## src/rtl/parity_pkg.sv

```systemverilog
// Shared constants for the parity generator / checker / frame transmitter family.
package parity_pkg;

  // Frame transmitter FSM encodings
  localparam logic [2:0] ST_IDLE   = 3'd0;
  localparam logic [2:0] ST_START  = 3'd1;
  localparam logic [2:0] ST_DATA   = 3'd2;
  localparam logic [2:0] ST_PARITY = 3'd3;
  localparam logic [2:0] ST_STOP   = 3'd4;

  // Start + 8 data + parity + stop
  localparam int FRAME_BITS = 11;
  localparam int DATA_W     = 8;

  // Parity mode select shared with parity_gen / parity_chk
  localparam logic PAR_EVEN = 1'b0;
  localparam logic PAR_ODD  = 1'b1;

endpackage

```

## src/rtl/parity_frame_tx_if.sv

```systemverilog
// Request/serial-line bundle between the parity source and the frame transmitter.
interface parity_frame_tx_if;
  import parity_pkg::*;

  logic              start;
  logic [DATA_W-1:0] a;
  logic              p;
  logic              tx;
  logic              busy;
  logic              done;

  modport master (output start, a, p, input tx, busy, done);
  modport slave  (input start, a, p, output tx, busy, done);

endinterface

```

## src/rtl/baud_tick.sv

```systemverilog
// Bit-period timer: counts 0..CLKS_PER_BIT-1 while enabled, tick on terminal count.
module baud_tick #(
  parameter int CLKS_PER_BIT = 4
) (
  input  logic clk,
  input  logic rst,
  input  logic en,
  output logic tick
);

  localparam int            CW   = (CLKS_PER_BIT > 1) ? $clog2(CLKS_PER_BIT) : 1;
  localparam logic [CW-1:0] TERM = CW'(CLKS_PER_BIT - 1);

  logic [CW-1:0] cnt;

  // Free-running bit counter, held at zero whenever the transmitter is idle
  always_ff @(posedge clk or posedge rst) begin
    if (rst) begin
      cnt <= '0;
    end else if (!en || (cnt == TERM)) begin
      cnt <= '0;
    end else begin
      cnt <= cnt + 1'b1;
    end
  end

  assign tick = en && (cnt == TERM);

endmodule

```

## src/rtl/parity_frame_tx.sv

```systemverilog
// Serial frame transmitter: start, 8 data bits LSB first, parity, stop.
module parity_frame_tx
  import parity_pkg::*;
#(
  parameter int CLKS_PER_BIT = 4
) (
  input  logic               clk,
  input  logic               rst,
  parity_frame_tx_if.slave   bus
);

  logic [2:0]        state;
  logic [2:0]        bit_cnt;
  logic [DATA_W-1:0] shift;
  logic              par;
  logic              tx_q;
  logic              done_q;
  logic              tick;
  logic              busy_w;

  assign busy_w = (state != ST_IDLE);

  baud_tick #(.CLKS_PER_BIT(CLKS_PER_BIT)) u_tick (
    .clk  (clk),
    .rst  (rst),
    .en   (busy_w),
    .tick (tick)
  );

  // Control FSM; tx is loaded with the value of the state being entered so the line is a clean flop output
  always_ff @(posedge clk or posedge rst) begin
    if (rst) begin
      state   <= ST_IDLE;
      bit_cnt <= 3'd0;
      tx_q    <= 1'b1;
      done_q  <= 1'b0;
    end else begin
      done_q <= 1'b0;
      case (state)
        ST_IDLE: begin
          if (bus.start) begin
            state   <= ST_START;
            bit_cnt <= 3'd0;
            tx_q    <= 1'b0;
          end
        end
        ST_START: begin
          if (tick) begin
            state <= ST_DATA;
            tx_q  <= shift[0];
          end
        end
        ST_DATA: begin
          if (tick) begin
            if (bit_cnt == 3'd7) begin
              state <= ST_PARITY;
              tx_q  <= par;
            end else begin
              bit_cnt <= bit_cnt + 3'd1;
              tx_q    <= shift[1];
            end
          end
        end
        ST_PARITY: begin
          if (tick) begin
            state <= ST_STOP;
            tx_q  <= 1'b1;
          end
        end
        ST_STOP: begin
          if (tick) begin
            state  <= ST_IDLE;
            tx_q   <= 1'b1;
            done_q <= 1'b1;
          end
        end
        default: begin
          state <= ST_IDLE;
          tx_q  <= 1'b1;
        end
      endcase
    end
  end

  // Data capture on frame acceptance, then shift right once per data-bit tick
  always_ff @(posedge clk) begin
    if ((state == ST_IDLE) && bus.start) begin
      shift <= bus.a;
      par   <= bus.p;
    end else if ((state == ST_DATA) && tick && (bit_cnt != 3'd7)) begin
      shift <= shift >> 1;
    end
  end

  assign bus.tx   = tx_q;
  assign bus.busy = busy_w;
  assign bus.done = done_q;

endmodule

```

## src/flat_wrapper.sv

```systemverilog
// flat-port wrapper written by rule: the top's interface ports become plain ports
module parity_frame_tx_flat import parity_pkg::*;
#(
  parameter int CLKS_PER_BIT = 4
)
  (clk, rst, bus_start, bus_a, bus_p, bus_tx, bus_busy, bus_done);
  parity_frame_tx_if bus_i ();
  input  logic clk;
  input  logic rst;
  input wire logic [$bits(bus_i.start)-1:0] bus_start;
  input wire logic [$bits(bus_i.a)-1:0] bus_a;
  input wire logic [$bits(bus_i.p)-1:0] bus_p;
  output wire logic [$bits(bus_i.tx)-1:0] bus_tx;
  output wire logic [$bits(bus_i.busy)-1:0] bus_busy;
  output wire logic [$bits(bus_i.done)-1:0] bus_done;
  assign bus_i.start = bus_start;
  assign bus_i.a = bus_a;
  assign bus_i.p = bus_p;
  assign bus_tx = bus_i.tx;
  assign bus_busy = bus_i.busy;
  assign bus_done = bus_i.done;
  parity_frame_tx #(.CLKS_PER_BIT(CLKS_PER_BIT)) u_core (.clk(clk), .rst(rst), .bus(bus_i));
endmodule
```

## config.mk

```make
export PLATFORM = ihp-sg13g2
export DESIGN_NAME = parity_frame_tx_flat
export DESIGN_NICKNAME = d
export VERILOG_FILES = /design/src/rtl/parity_pkg.sv /design/src/rtl/parity_frame_tx_if.sv /design/src/rtl/baud_tick.sv /design/src/rtl/parity_frame_tx.sv /design/src/flat_wrapper.sv
export SDC_FILE = /design/constraint.sdc
export NUM_CORES = 1
export LEC_CHECK = 0
export ABC_AREA = 1
export BUFFER_PORTS_ARGS = -buffer_cell sg13g2_buf_2
export CORE_UTILIZATION = 40
export CTS_CLUSTER_SIZE = 7
export DETAILED_ROUTE_END_ITERATION = 8
export GPL_TIMING_DRIVEN = 0
export MAX_ROUTING_LAYER = Metal4
export PLACE_DENSITY_LB_ADDON = 0.2
export SETUP_SLACK_MARGIN = 0.4
export SLEW_MARGIN = 10
export SYNTH_ARGS = -nofsm -noshare
export SYNTH_HDL_FRONTEND = slang
export SYNTH_SLANG_ARGS = --single-unit
export TNS_END_PERCENT = 1
```

## constraint.sdc

```tcl
create_clock -name clk -period 1.1 [get_ports clk]
set_input_delay 0.11 -clock clk [delete_from_list [all_inputs] [get_ports clk]]
set_output_delay 0.11 -clock clk [all_outputs]
set_load 0.05 [all_outputs]
```

==> results.json, run 1 <==
{
  "outcome": "finished, final reports clean",
  "p_switching_mw": 1.049,
  "synth_cells": 140,
  "setup_viol": 0,
  "crit_slowest_cell": "dfrbpq_2",
  "critPathLaunchType": "flip-flop",
  "diodes": 0,
  "clock_latency_ns": 0.20,
  "slew_viol_final": 0,
  "slowest_delay_ns": 0.22,
  "postRouteAntennaNets": 0,
  "fin_crit_ns": 1.013,
  "wl_um": 3327,
  "initial_core_util_pct": 41.32,
  "clock-root-buffer": "buf_2",
  "fill_cells": 294,
  "design_area_mm2": 0.002411,
  "post_dp_cell_area_mm2": 0.002156,
  "hold_path.class": "input port to flip-flop",
  "final_common_cell": "nand2_1",
  "cp_max_fo": 6,
  "timing.fmax_mhz": 986.9,
  "drive_gt1_share_pct": 26.60,
  "numCtsBuffers": 5,
  "hpwl_um": 2266,
  "pwr-share-comb_pct": 44.7,
  "end_kind": "flip-flop",
  "grt_pass1_vias": 951,
  "ys_seq_area_share_pct": 47.90,
  "ctsLongestPathBuffers": 2,
  "synth_warnings": 1,
  "min_from": "bus_a[7]",
  "grt.overflow.total": 0,
  "crit_start": "u_core.state[2]",
  "wire_per_inst_um": 17.70,
  "fp.dieH_um": 104.7,
  "synth_cell_types": 21,
  "arrival_ns": 1.09,
  "netlist_area_mm2": 0.001943,
  "grt_max_degree": 9,
  "antenna_found_initial": 0,
  "final_util_pct": 51.27,
  "rsz0062_at_grt": "yes",
  "place_congestion": 0.5593,
  "finalPower_mw": 3.139,
  "fin_cells": 188,
  "powerDensity_mw_per_mm2": 1302,
  "seq_power_share_pct": 46.7,
  "dr.first_iter.drc_count": 46,
  "cp_common_cell": "nand2_1",
  "path_class": "flip-flop to flip-flop",
  "taps": 0,
  "grt_pass1_wl_um": 5421,
  "firstDrtPassIters": 4,
  "port_buffers": 14,
  "viasPerCell": 5.000,
  "leakage_nw": 152.3,
  "skew_ns": 0.006334,
  "num_rows": 18,
  "drc": 0,
  "io-pin-count": 15,
  "numClockSinks": 19,
  "dieWidth_um": 104.7,
  "ctsHoldBuffers": 0,
  "swShare_pct": 33.42,
  "final_cell_mix": "nand2_1 (43), buf_2 (21), inv_1 (19), dfrbpq_1 (15), buf_1 (14)",
  "finalNetCount": 199,
  "area_growth_pct": 24.09,
  "cap_violations": 0,
  "grt_usage_pct": 6.329,
  "peakVddDrop_v": 0.01138,
  "crit_chain": "buf_2 -> inv_1 -> nand2_1 -> a21oi_1 -> nor2_1 -> nand3_1 -> nand2_1",
  "drv_fanout": 0,
  "worst_slew_pin_slew_ns": 0.2478,
  "period_share_pct": 92.12,
  "reg2reg_from": "u_core.state[2]",
  "setup_tns_ns": 0,
  "p_int_mw": 2.090,
  "cts_tree": "built",
  "max_slew_margin_pct": 90.12,
  "clk_pin_slew_ns": 0.06,
  "via_count": 940,
  "syn_avg_cell_area_um2": 13.88,
  "htree_levels": 2,
  "ys_ff_latch": 19,
  "die_area_mm2": 0.01096,
  "pwr-share-clk_pct": 8.6,
  "cp_data_required_time_ns": 1.18,
  "place_inst": 165,
  "hold_violations": 0,
  "coreArea_mm2": 0.004703
}
power by group through the flow:
stage               sequential, mW  clock (mW)  combinational (mW)
floorplan                     1.46           0               0.821
global placement              1.49           0               0.998
detailed placement            1.50           0                1.04
CTS                           1.47       0.277                1.36
global route                  1.49       0.301                1.56
finish                        1.47       0.271                1.40
worst max-delay path: cells and delay by family (launching register included):
kind	cells	cell delay (ns)
and+or+nand+nor	4	0.46
buffers and inverters	2	0.15
DFF	1	0.22
AOI/OAI and AO/OA	1	0.08
per-stage QoR:
step                worst slack, ns  hold WS, ns
global placement             0.1280       0.2749
floorplan                    0.2459       0.2198
detailed placement          -0.1064       0.2778
CTS                          0.1242      0.07975
finish                      0.08672      0.08402
global route                0.01905      0.07573
sequential cells by signal, indices dropped and copies added, names as in the netlist:
signal / count
u_core.u_tick.cnt: 2
u_core.shift: 8
u_core.par: 1
u_core.bus.done: 1
u_core.state: 3
u_core.bit_cnt: 3
u_core.bus.tx: 1
routing by layer:
metal	vias to the layer above	wire length, um	GRT usage, %
Metal1	530	-	-
Metal2	398	1890	11.24
Metal3	12	1413	7.381
Metal4	0	23	0
Metal5	-	0	-
final cells by class:
cell class	count	area, um2	share of cell area (%)
buffer	2	38.10	1.580
clock buffer	7	59.88	2.483
sequential	19	938.0	38.90
clock inverter	1	5.443	0.2257
timing repair buffer	32	330.2	13.69
inverter	20	119.8	4.966
tie	9	65.32	2.709
multi-input combinational	98	854.6	35.44
kinds of logic (layout without fill, tap and decap cells):
logic type / Yosys count / in the layout / share of synthesized area, %
simple gates: 80 / 80 / 34.36
buf+inv: 22 / 62 / 7.937
flops: 19 / 19 / 47.90
compound gates: 16 / 16 / 7.750
other cells: 1 / 9 / 0.3735
xor+xnor: 1 / 1 / 0.7470
mux: 1 / 1 / 0.9337
what timing repair did:
item / 4_1_cts / 5_1_grt
endpoints found under the setup margin: 17 / 18
pin swaps: 4 / 2
gates resized for setup: 9 / 1
setup buffers: 12 / 3
Yosys cell counts:
cell | n | area [um2]
nand2b_1 | 2 | 18.14
nor2b_1 | 1 | 9.072
nor3_2 | 2 | 32.66
nor3_1 | 1 | 9.072
a21oi_1 | 5 | 45.36
nor2_1 | 9 | 65.32
mux2_1 | 1 | 18.14
xor2_1 | 1 | 14.52
inv_1 | 18 | 97.98
nand2_1 | 44 | 319.3
tiehi | 1 | 7.258
dfrbpq_1 | 19 | 930.8
inv_4 | 1 | 10.89
a21oi_2 | 1 | 14.52
buf_8 | 1 | 23.59
nand3_1 | 8 | 72.58
buf_4 | 1 | 14.52
inv_2 | 1 | 7.258
o21ai_1 | 10 | 90.72
nor2_2 | 2 | 21.77
nand2_2 | 11 | 119.8
worst paths after layout:
path	end	slack, ns	cells past startpoint
setup reg to reg	u_core.state[2]	0.09	7
hold reg to reg	u_core.u_tick.cnt[0]	0.27	1
hold / removal	u_core.shift[7]	0.08	3
min in group asynchronous	u_core.u_tick.cnt[0]	0.15	2
max in group asynchronous	u_core.state[1]	0.64	3
setup / recovery	u_core.state[2]	0.09	7
Note: power is estimated with default switching activity, not from simulation.
==> run 2: changes to the inputs <==
--- a/config.mk
+++ b/config.mk
@@ -5,7 +5,6 @@
 export SDC_FILE = /design/constraint.sdc
 export NUM_CORES = 1
 export LEC_CHECK = 0
-export ABC_AREA = 1
 export BUFFER_PORTS_ARGS = -buffer_cell sg13g2_buf_2
 export CORE_UTILIZATION = 40
 export CTS_CLUSTER_SIZE = 7
==> run 2 against run 1 <==
Against the previous run:
- flip-flop and latch count unchanged
- synthesized cell count fell by 34%
- worst setup slack worse by 0.0047 ns
- hold slack gained 0.036 ns
- clock power decreased by 9.2%
- first-iteration DRC count fell by 63%
- largest power group unchanged
- critical path type unchanged
==> results.json, run 2 <==
{
  "outcome": "finished, final reports clean",
  "clock_latency_ns": 0.19,
  "arrival_ns": 1.10,
  "top_layer": "Metal4",
  "place_congestion": 0.5694,
  "clock-root-buffer": "buf_2",
  "final_cell_mix": "buf_2 (23), dfrbpq_1 (19), mux2_1 (15), tiehi (9), buf_1 (8)",
  "drc": 0,
  "timing.fmax_mhz": 982.3,
  "fin_crit_ns": 1.018,
  "area_growth_pct": 23.46,
  "finalPower_mw": 2.751,
  "diodes": 0,
  "grt.overflow.total": 0,
  "numCtsBuffers": 5,
  "io-pin-count": 15,
  "wl_um": 2930,
  "slew_viol_final": 0,
  "end_kind": "flip-flop",
  "peakVddDrop_v": 0.007301,
  "ctsLongestPathBuffers": 2,
  "synth_warnings": 1,
  "taps": 0,
  "syn_avg_cell_area_um2": 19.30,
  "drive_gt1_share_pct": 26.67,
  "ys.flop_type": "dfrbpq_1",
  "drv_fanout": 0,
  "ys_ff_latch": 19,
  "leakage_nw": 140.1,
  "postRouteAntennaNets": 0,
  "reg_top3": "u_core.shift x8, u_core.bit_cnt x3, u_core.state x3",
  "clk_pin_slew_ns": 0.06,
  "num_rows": 17,
  "synth_commonest_cells": "dfrbpq_1 (19), mux2_1 (15), a21oi_1 (9), inv_1 (6), nor2_1 (6)",
  "metal2Wirelength_um": 1632,
  "metal4RoutedLength_um": 45,
  "fill_cells": 257,
  "multi_input_area_um2": 792.9,
  "cap_violations": 0,
  "initial_core_util_pct": 41.85,
  "yosys.area.top_type": "dfrbpq_1",
  "metal3_length_um": 1251,
  "cts_tree": "built",
  "htree_levels": 2,
  "die_area_mm2": 0.01040,
  "final_common_cell": "buf_2",
  "ys_seq_area_share_pct": 51.87,
  "max_slew_margin_pct": 89.65,
  "dieWidth_um": 102.0,
  "firstDrtPassIters": 4,
  "powerDensity_mw_per_mm2": 1242,
  "yosys-top-cells-area": "dfrbpq_1 (52%), mux2_1 (15%), a21oi_1 (4.6%)",
  "largest_reg_flops": 8,
  "via_count": 753,
  "synth_cells": 93,
  "worst_slew_pin_slew_ns": 0.2594,
  "regArea_um2": 930.8,
  "netlist_area_mm2": 0.001794,
  "design_area_mm2": 0.002215,
  "port_buffers": 14,
  "skew_ns": 0.007807,
  "numClockSinks": 19,
  "yosys.area.top_type_share_pct": 51.87,
  "antenna_found_initial": 0,
  "wire_per_inst_um": 21.70,
  "period_share_pct": 92.55,
  "setup_viol": 0,
  "finalNetCount": 148,
  "synth_cell_types": 26,
  "rsz0062_at_grt": "yes",
  "grt_pass1_vias": 791,
  "dr.first_iter.drc_count": 17,
  "hpwl_um": 2023,
  "grt_pass1_wl_um": 4881,
  "hold_slack_ns": 0.1202,
  "top_register": "u_core.shift",
  "grt_usage_pct": 6.166,
  "final_util_pct": 51.67,
  "fp.dieH_um": 102.0,
  "post_dp_cell_area_mm2": 0.002009,
  "grt_max_degree": 9,
  "coreArea_mm2": 0.004287,
  "path_class": "flip-flop to flip-flop",
  "viasPerCell": 5.578,
  "hold_violations": 0,
  "critPathLaunchType": "flip-flop",
  "synth_most_common_cell": "dfrbpq_1",
  "cp_max_fo": 4,
  "cp_data_required_time_ns": 1.18,
  "hold_path.class": "input port to flip-flop"
}
==> run 2: cell count changes in the layout (fill, tap and decap cells not counted), moves of 4 or more <==
cell,previous run,this run
nand2_1,43,3
mux2_1,1,15
inv_1,19,7
nand2_2,12,1
buf_1,14,8
o21ai_1,10,4
a21o_1,0,4
dfrbpq_1,15,19
dfrbpq_2,4,0
nand3_1,8,4
nor2_1,9,5
==> run 2: area by class of cell <==
cell class / instances / share of cell area [%]
plain buffers: 3 / 2.048
clock buffers: 5 / 2.048
clock inverters: 1 / 0.2457
inverters: 6 / 1.474
multi-input cells: 64 / 35.79
flip-flops and latches: 19 / 42.01
tie cells: 9 / 2.948
repair buffers: 28 / 13.43
==> run 2: through the flow <==
step / instances / setup slack (ns) / TNS (ns)
floorplan: 101 / 0.1344 / 0
global placement: 115 / -0.02229 / -0.08585
detailed placement: 119 / -0.1735 / -1.256
CTS: 132 / 0.04265 / 0
global route: 135 / 0.001277 / 0
finish: 135 / 0.08200 / 0
==> run 2: kinds of logic after synthesis <==
family          count (synthesis)  share of synthesized area [%]
simple gates                   26                          13.55
compound gates                 19                          10.82
flops                          19                          51.87
mux                            17                          17.39
buf+inv                         9                          4.348
xor+xnor                        2                          1.618
other cells                     1                         0.4045
==> run 2: layer usage <==
layer   global-route usage (%)  vias to the layer above
Metal1                       -                      417
Metal3                   6.338                       12
Metal2                   12.10                      324
Metal4                       0                        0
Metal5                       -                        -
==> run 2: repair_timing <==
| item | CTS | global route |
|---|---|---|
| resized for setup | 8 | 5 |
| endpoints found under the setup margin | 20 | 21 |
| hold buffers | 0 | 0 |
| setup buffers | 7 | 3 |
| pin swaps | 2 | 3 |
==> run 2: path summary, 6_finish.rpt <==
| check | depth (start not counted) | to | start | slack, ns |
|---|---|---|---|---|
| hold / removal | 2 | u_core.par | bus_p | 0.12 |
| max in group asynchronous | 3 | u_core.bit_cnt[1] | rst | 0.61 |
| setup / recovery | 7 | u_core.shift[5] | u_core.state[0] | 0.08 |
| setup reg to reg | 7 | u_core.shift[5] | u_core.state[0] | 0.08 |
| min in group asynchronous | 2 | u_core.state[2] | rst | 0.16 |
| hold reg to reg | 2 | u_core.bit_cnt[2] | u_core.bit_cnt[2] | 0.31 |
==> run 2: critical path, stage by stage, from the launching register on <==
cell and delay, ns:
dfrbpq_1 0.20, buf_8 0.08, buf_16 0.07, nor3_2 0.12, nand2_2 0.10, buf_2 0.10
mux2_1 0.12, mux2_1 0.11
==> run 2: power breakdown <==
group	switching, mW	internal, mW
sequential	0.119	1.33
clock	0.153	0.0933
combinational	0.448	0.607
==> run 3: changes to the inputs <==
--- a/config.mk
+++ b/config.mk
@@ -6,9 +6,10 @@
 export NUM_CORES = 1
 export LEC_CHECK = 0
 export BUFFER_PORTS_ARGS = -buffer_cell sg13g2_buf_2
-export CORE_UTILIZATION = 40
-export CTS_CLUSTER_SIZE = 7
+export CORE_AREA = 18 18 81 84
+export CTS_CLUSTER_SIZE = 4
 export DETAILED_ROUTE_END_ITERATION = 8
+export DIE_AREA = 0 0 99 102
 export GPL_TIMING_DRIVEN = 0
 export MAX_ROUTING_LAYER = Metal4
 export PLACE_DENSITY_LB_ADDON = 0.2
==> run 3 against run 2 <==
Against the previous run:
- hold slack better by 0.0037 ns
- design area fell by 0.65%
- flip-flop and latch count is the same
- critical path depth unchanged
- critical endpoint is now u_core.shift[4]
- maximum frequency rose by 3.9%
- clock skew rose by 0.00073 ns
- clock power is essentially flat
- largest power group unchanged
- worst setup slack better by 0.039 ns
- total power about the same
- non-clock buffer count fell by 2
- global-route usage increased by 0.083 points
==> results.json, run 3 (synthesis results as in run 2) <==
{
  "final_common_cell": "buf_2",
  "setup_tns_ns": 0,
  "seq_power_share_pct": 53.3,
  "leakage_nw": 124.9,
  "timing.fmax_mhz": 1021,
  "hold-path-cell-count": 2,
  "dieWidth_um": 99,
  "cp_data_required_time_ns": 1.19,
  "finalPower_mw": 2.752,
  "rsz0062_at_grt": "yes",
  "setup_viol": 0,
  "clock_latency_ns": 0.19,
  "final_cell_mix": "buf_2 (21), mux2_1 (15), dfrbpq_1 (14), tiehi (9)",
  "num_rows": 17,
  "taps": 0,
  "coreArea_mm2": 0.004010,
  "via_count": 761,
  "reg_top3": "u_core.shift x8, u_core.bit_cnt x3, u_core.state x3",
  "design_area_mm2": 0.002201,
  "period_share_pct": 89.04,
  "post_dp_cell_area_mm2": 0.002009,
  "largest_reg_flops": 8,
  "numClockSinks": 19,
  "cts_tree": "built",
  "die_area_mm2": 0.01010,
  "grt_usage_pct": 6.249,
  "skew_ns": 0.008540,
  "top_register": "u_core.shift",
  "end_kind": "flip-flop",
  "io-pin-count": 15,
  "wl_um": 2868,
  "numCtsBuffers": 5,
  "hpwl_um": 2075,
  "grt_pass1_vias": 832,
  "htree_levels": 2,
  "max_slew_margin_pct": 90.60,
  "critPathLaunchType": "flip-flop",
  "hold_violations": 0,
  "p_switching_mw": 0.7181,
  "drv_fanout": 0,
  "postRouteAntennaNets": 0,
  "ctsLongestPathBuffers": 2,
  "antenna_found_initial": 0,
  "place_congestion": 0.5791,
  "fin_cells": 133,
  "slew_viol_final": 0,
  "drive_gt1_share_pct": 28.57,
  "clock-root-buffer": "buf_2",
  "cap_violations": 0,
  "grt_pass1_wl_um": 4838,
  "place_inst": 119,
  "path_class": "flip-flop to flip-flop",
  "fin_crit_ns": 0.9795,
  "port_buffers": 14,
  "initial_core_util_pct": 44.75,
  "finalNetCount": 146,
  "diodes": 0,
  "pwr-share-comb_pct": 37.9,
  "peakVddDrop_v": 0.01224,
  "viasPerCell": 5.722,
  "swShare_pct": 26.09,
  "fill_cells": 229,
  "grt.overflow.total": 0,
  "area_growth_pct": 22.65,
  "p_int_mw": 2.034,
  "grt_max_degree": 9,
  "worst_slew_pin_slew_ns": 0.2357,
  "arrival_ns": 1.06,
  "cp_max_fo": 8,
  "fp.dieH_um": 102,
  "pwr-share-clk_pct": 8.8,
  "firstDrtPassIters": 4,
  "wire_per_inst_um": 21.56,
  "ctsHoldBuffers": 0,
  "dr.first_iter.drc_count": 69,
  "drc": 0,
  "powerDensity_mw_per_mm2": 1250,
  "hold_path.class": "input port to flip-flop",
  "outcome": "finished, final reports clean",
  "clk_pin_slew_ns": 0.06,
  "r2r_cells": 7
}
run 3: final cells by class:
cell class	count	area [um2]	area share [%]
tie	9	65.32	2.968
timing repair buffer	26	279.4	12.70
buffer	3	45.36	2.061
multi-input combinational	64	787.4	35.78
clock buffer	5	45.36	2.061
sequential	19	939.9	42.70
clock inverter	1	5.443	0.2473
inverter	6	32.66	1.484
run 3: final timing paths:
kind | start | to | slack [ns]
hold reg to reg | u_core.u_tick.cnt[0] | u_core.u_tick.cnt[0] | 0.30
max in group asynchronous | rst | u_core.bus.tx | 0.61
setup reg to reg | u_core.state[0] | u_core.shift[4] | 0.12
min in group asynchronous | rst | u_core.state[1] | 0.18
setup / recovery | u_core.state[0] | u_core.shift[4] | 0.12
hold / removal | bus_p | u_core.par | 0.12
run 3: repair_timing:
action	CTS	global route
gates resized for setup	6	8
pin swaps	3	2
endpoints found under the setup margin	20	21
setup buffers	8	0
endpoints found under the hold margin	0	0
run 3: power by group through the flow:
stage | registers (mW) | clock network [mW] | logic (mW)
final | 1.47 | 0.243 | 1.04
after global routing | 1.50 | 0.284 | 1.13
after CTS | 1.45 | 0.249 | 1.04
after detailed placement | 1.47 | 0 | 0.882
after global placement | 1.47 | 0 | 0.842
after floorplan | 1.44 | 0 | 0.721
run 3: worst max-delay path: stages (launching register included):
cell,delay [ns]
dfrbpq_2,0.19
buf_8,0.08
buf_16,0.07
nor3_2,0.12
nand2_2,0.08
buf_8,0.10
mux2_1,0.13
mux2_1,0.12
run 3: per-stage QoR:
stage / setup WS, ns / utilization [%] / hold WS (ns)
2_1_floorplan: 0.1344 / - / 0.1889
3_3_place_gp: -0.01073 / 49.37 / 0.2825
3_5_place_dp: -0.1637 / 50.09 / 0.2867
4_1_cts: 0.07192 / 54.34 / 0.1145
5_1_grt: 0.05065 / 54.89 / 0.09858
6_report: 0.1205 / 54.89 / 0.1239
run 3: routing by layer:
layer   routed length [um]  part of all wire, %  vias up  track usage [%]
Metal3                1164                   41       19            6.875
Metal4                 130                  4.5        0           0.1881
Metal1                   -                    -      411                -
Metal2                1573                   55      331            11.52
Metal5                   0                    0        -                -
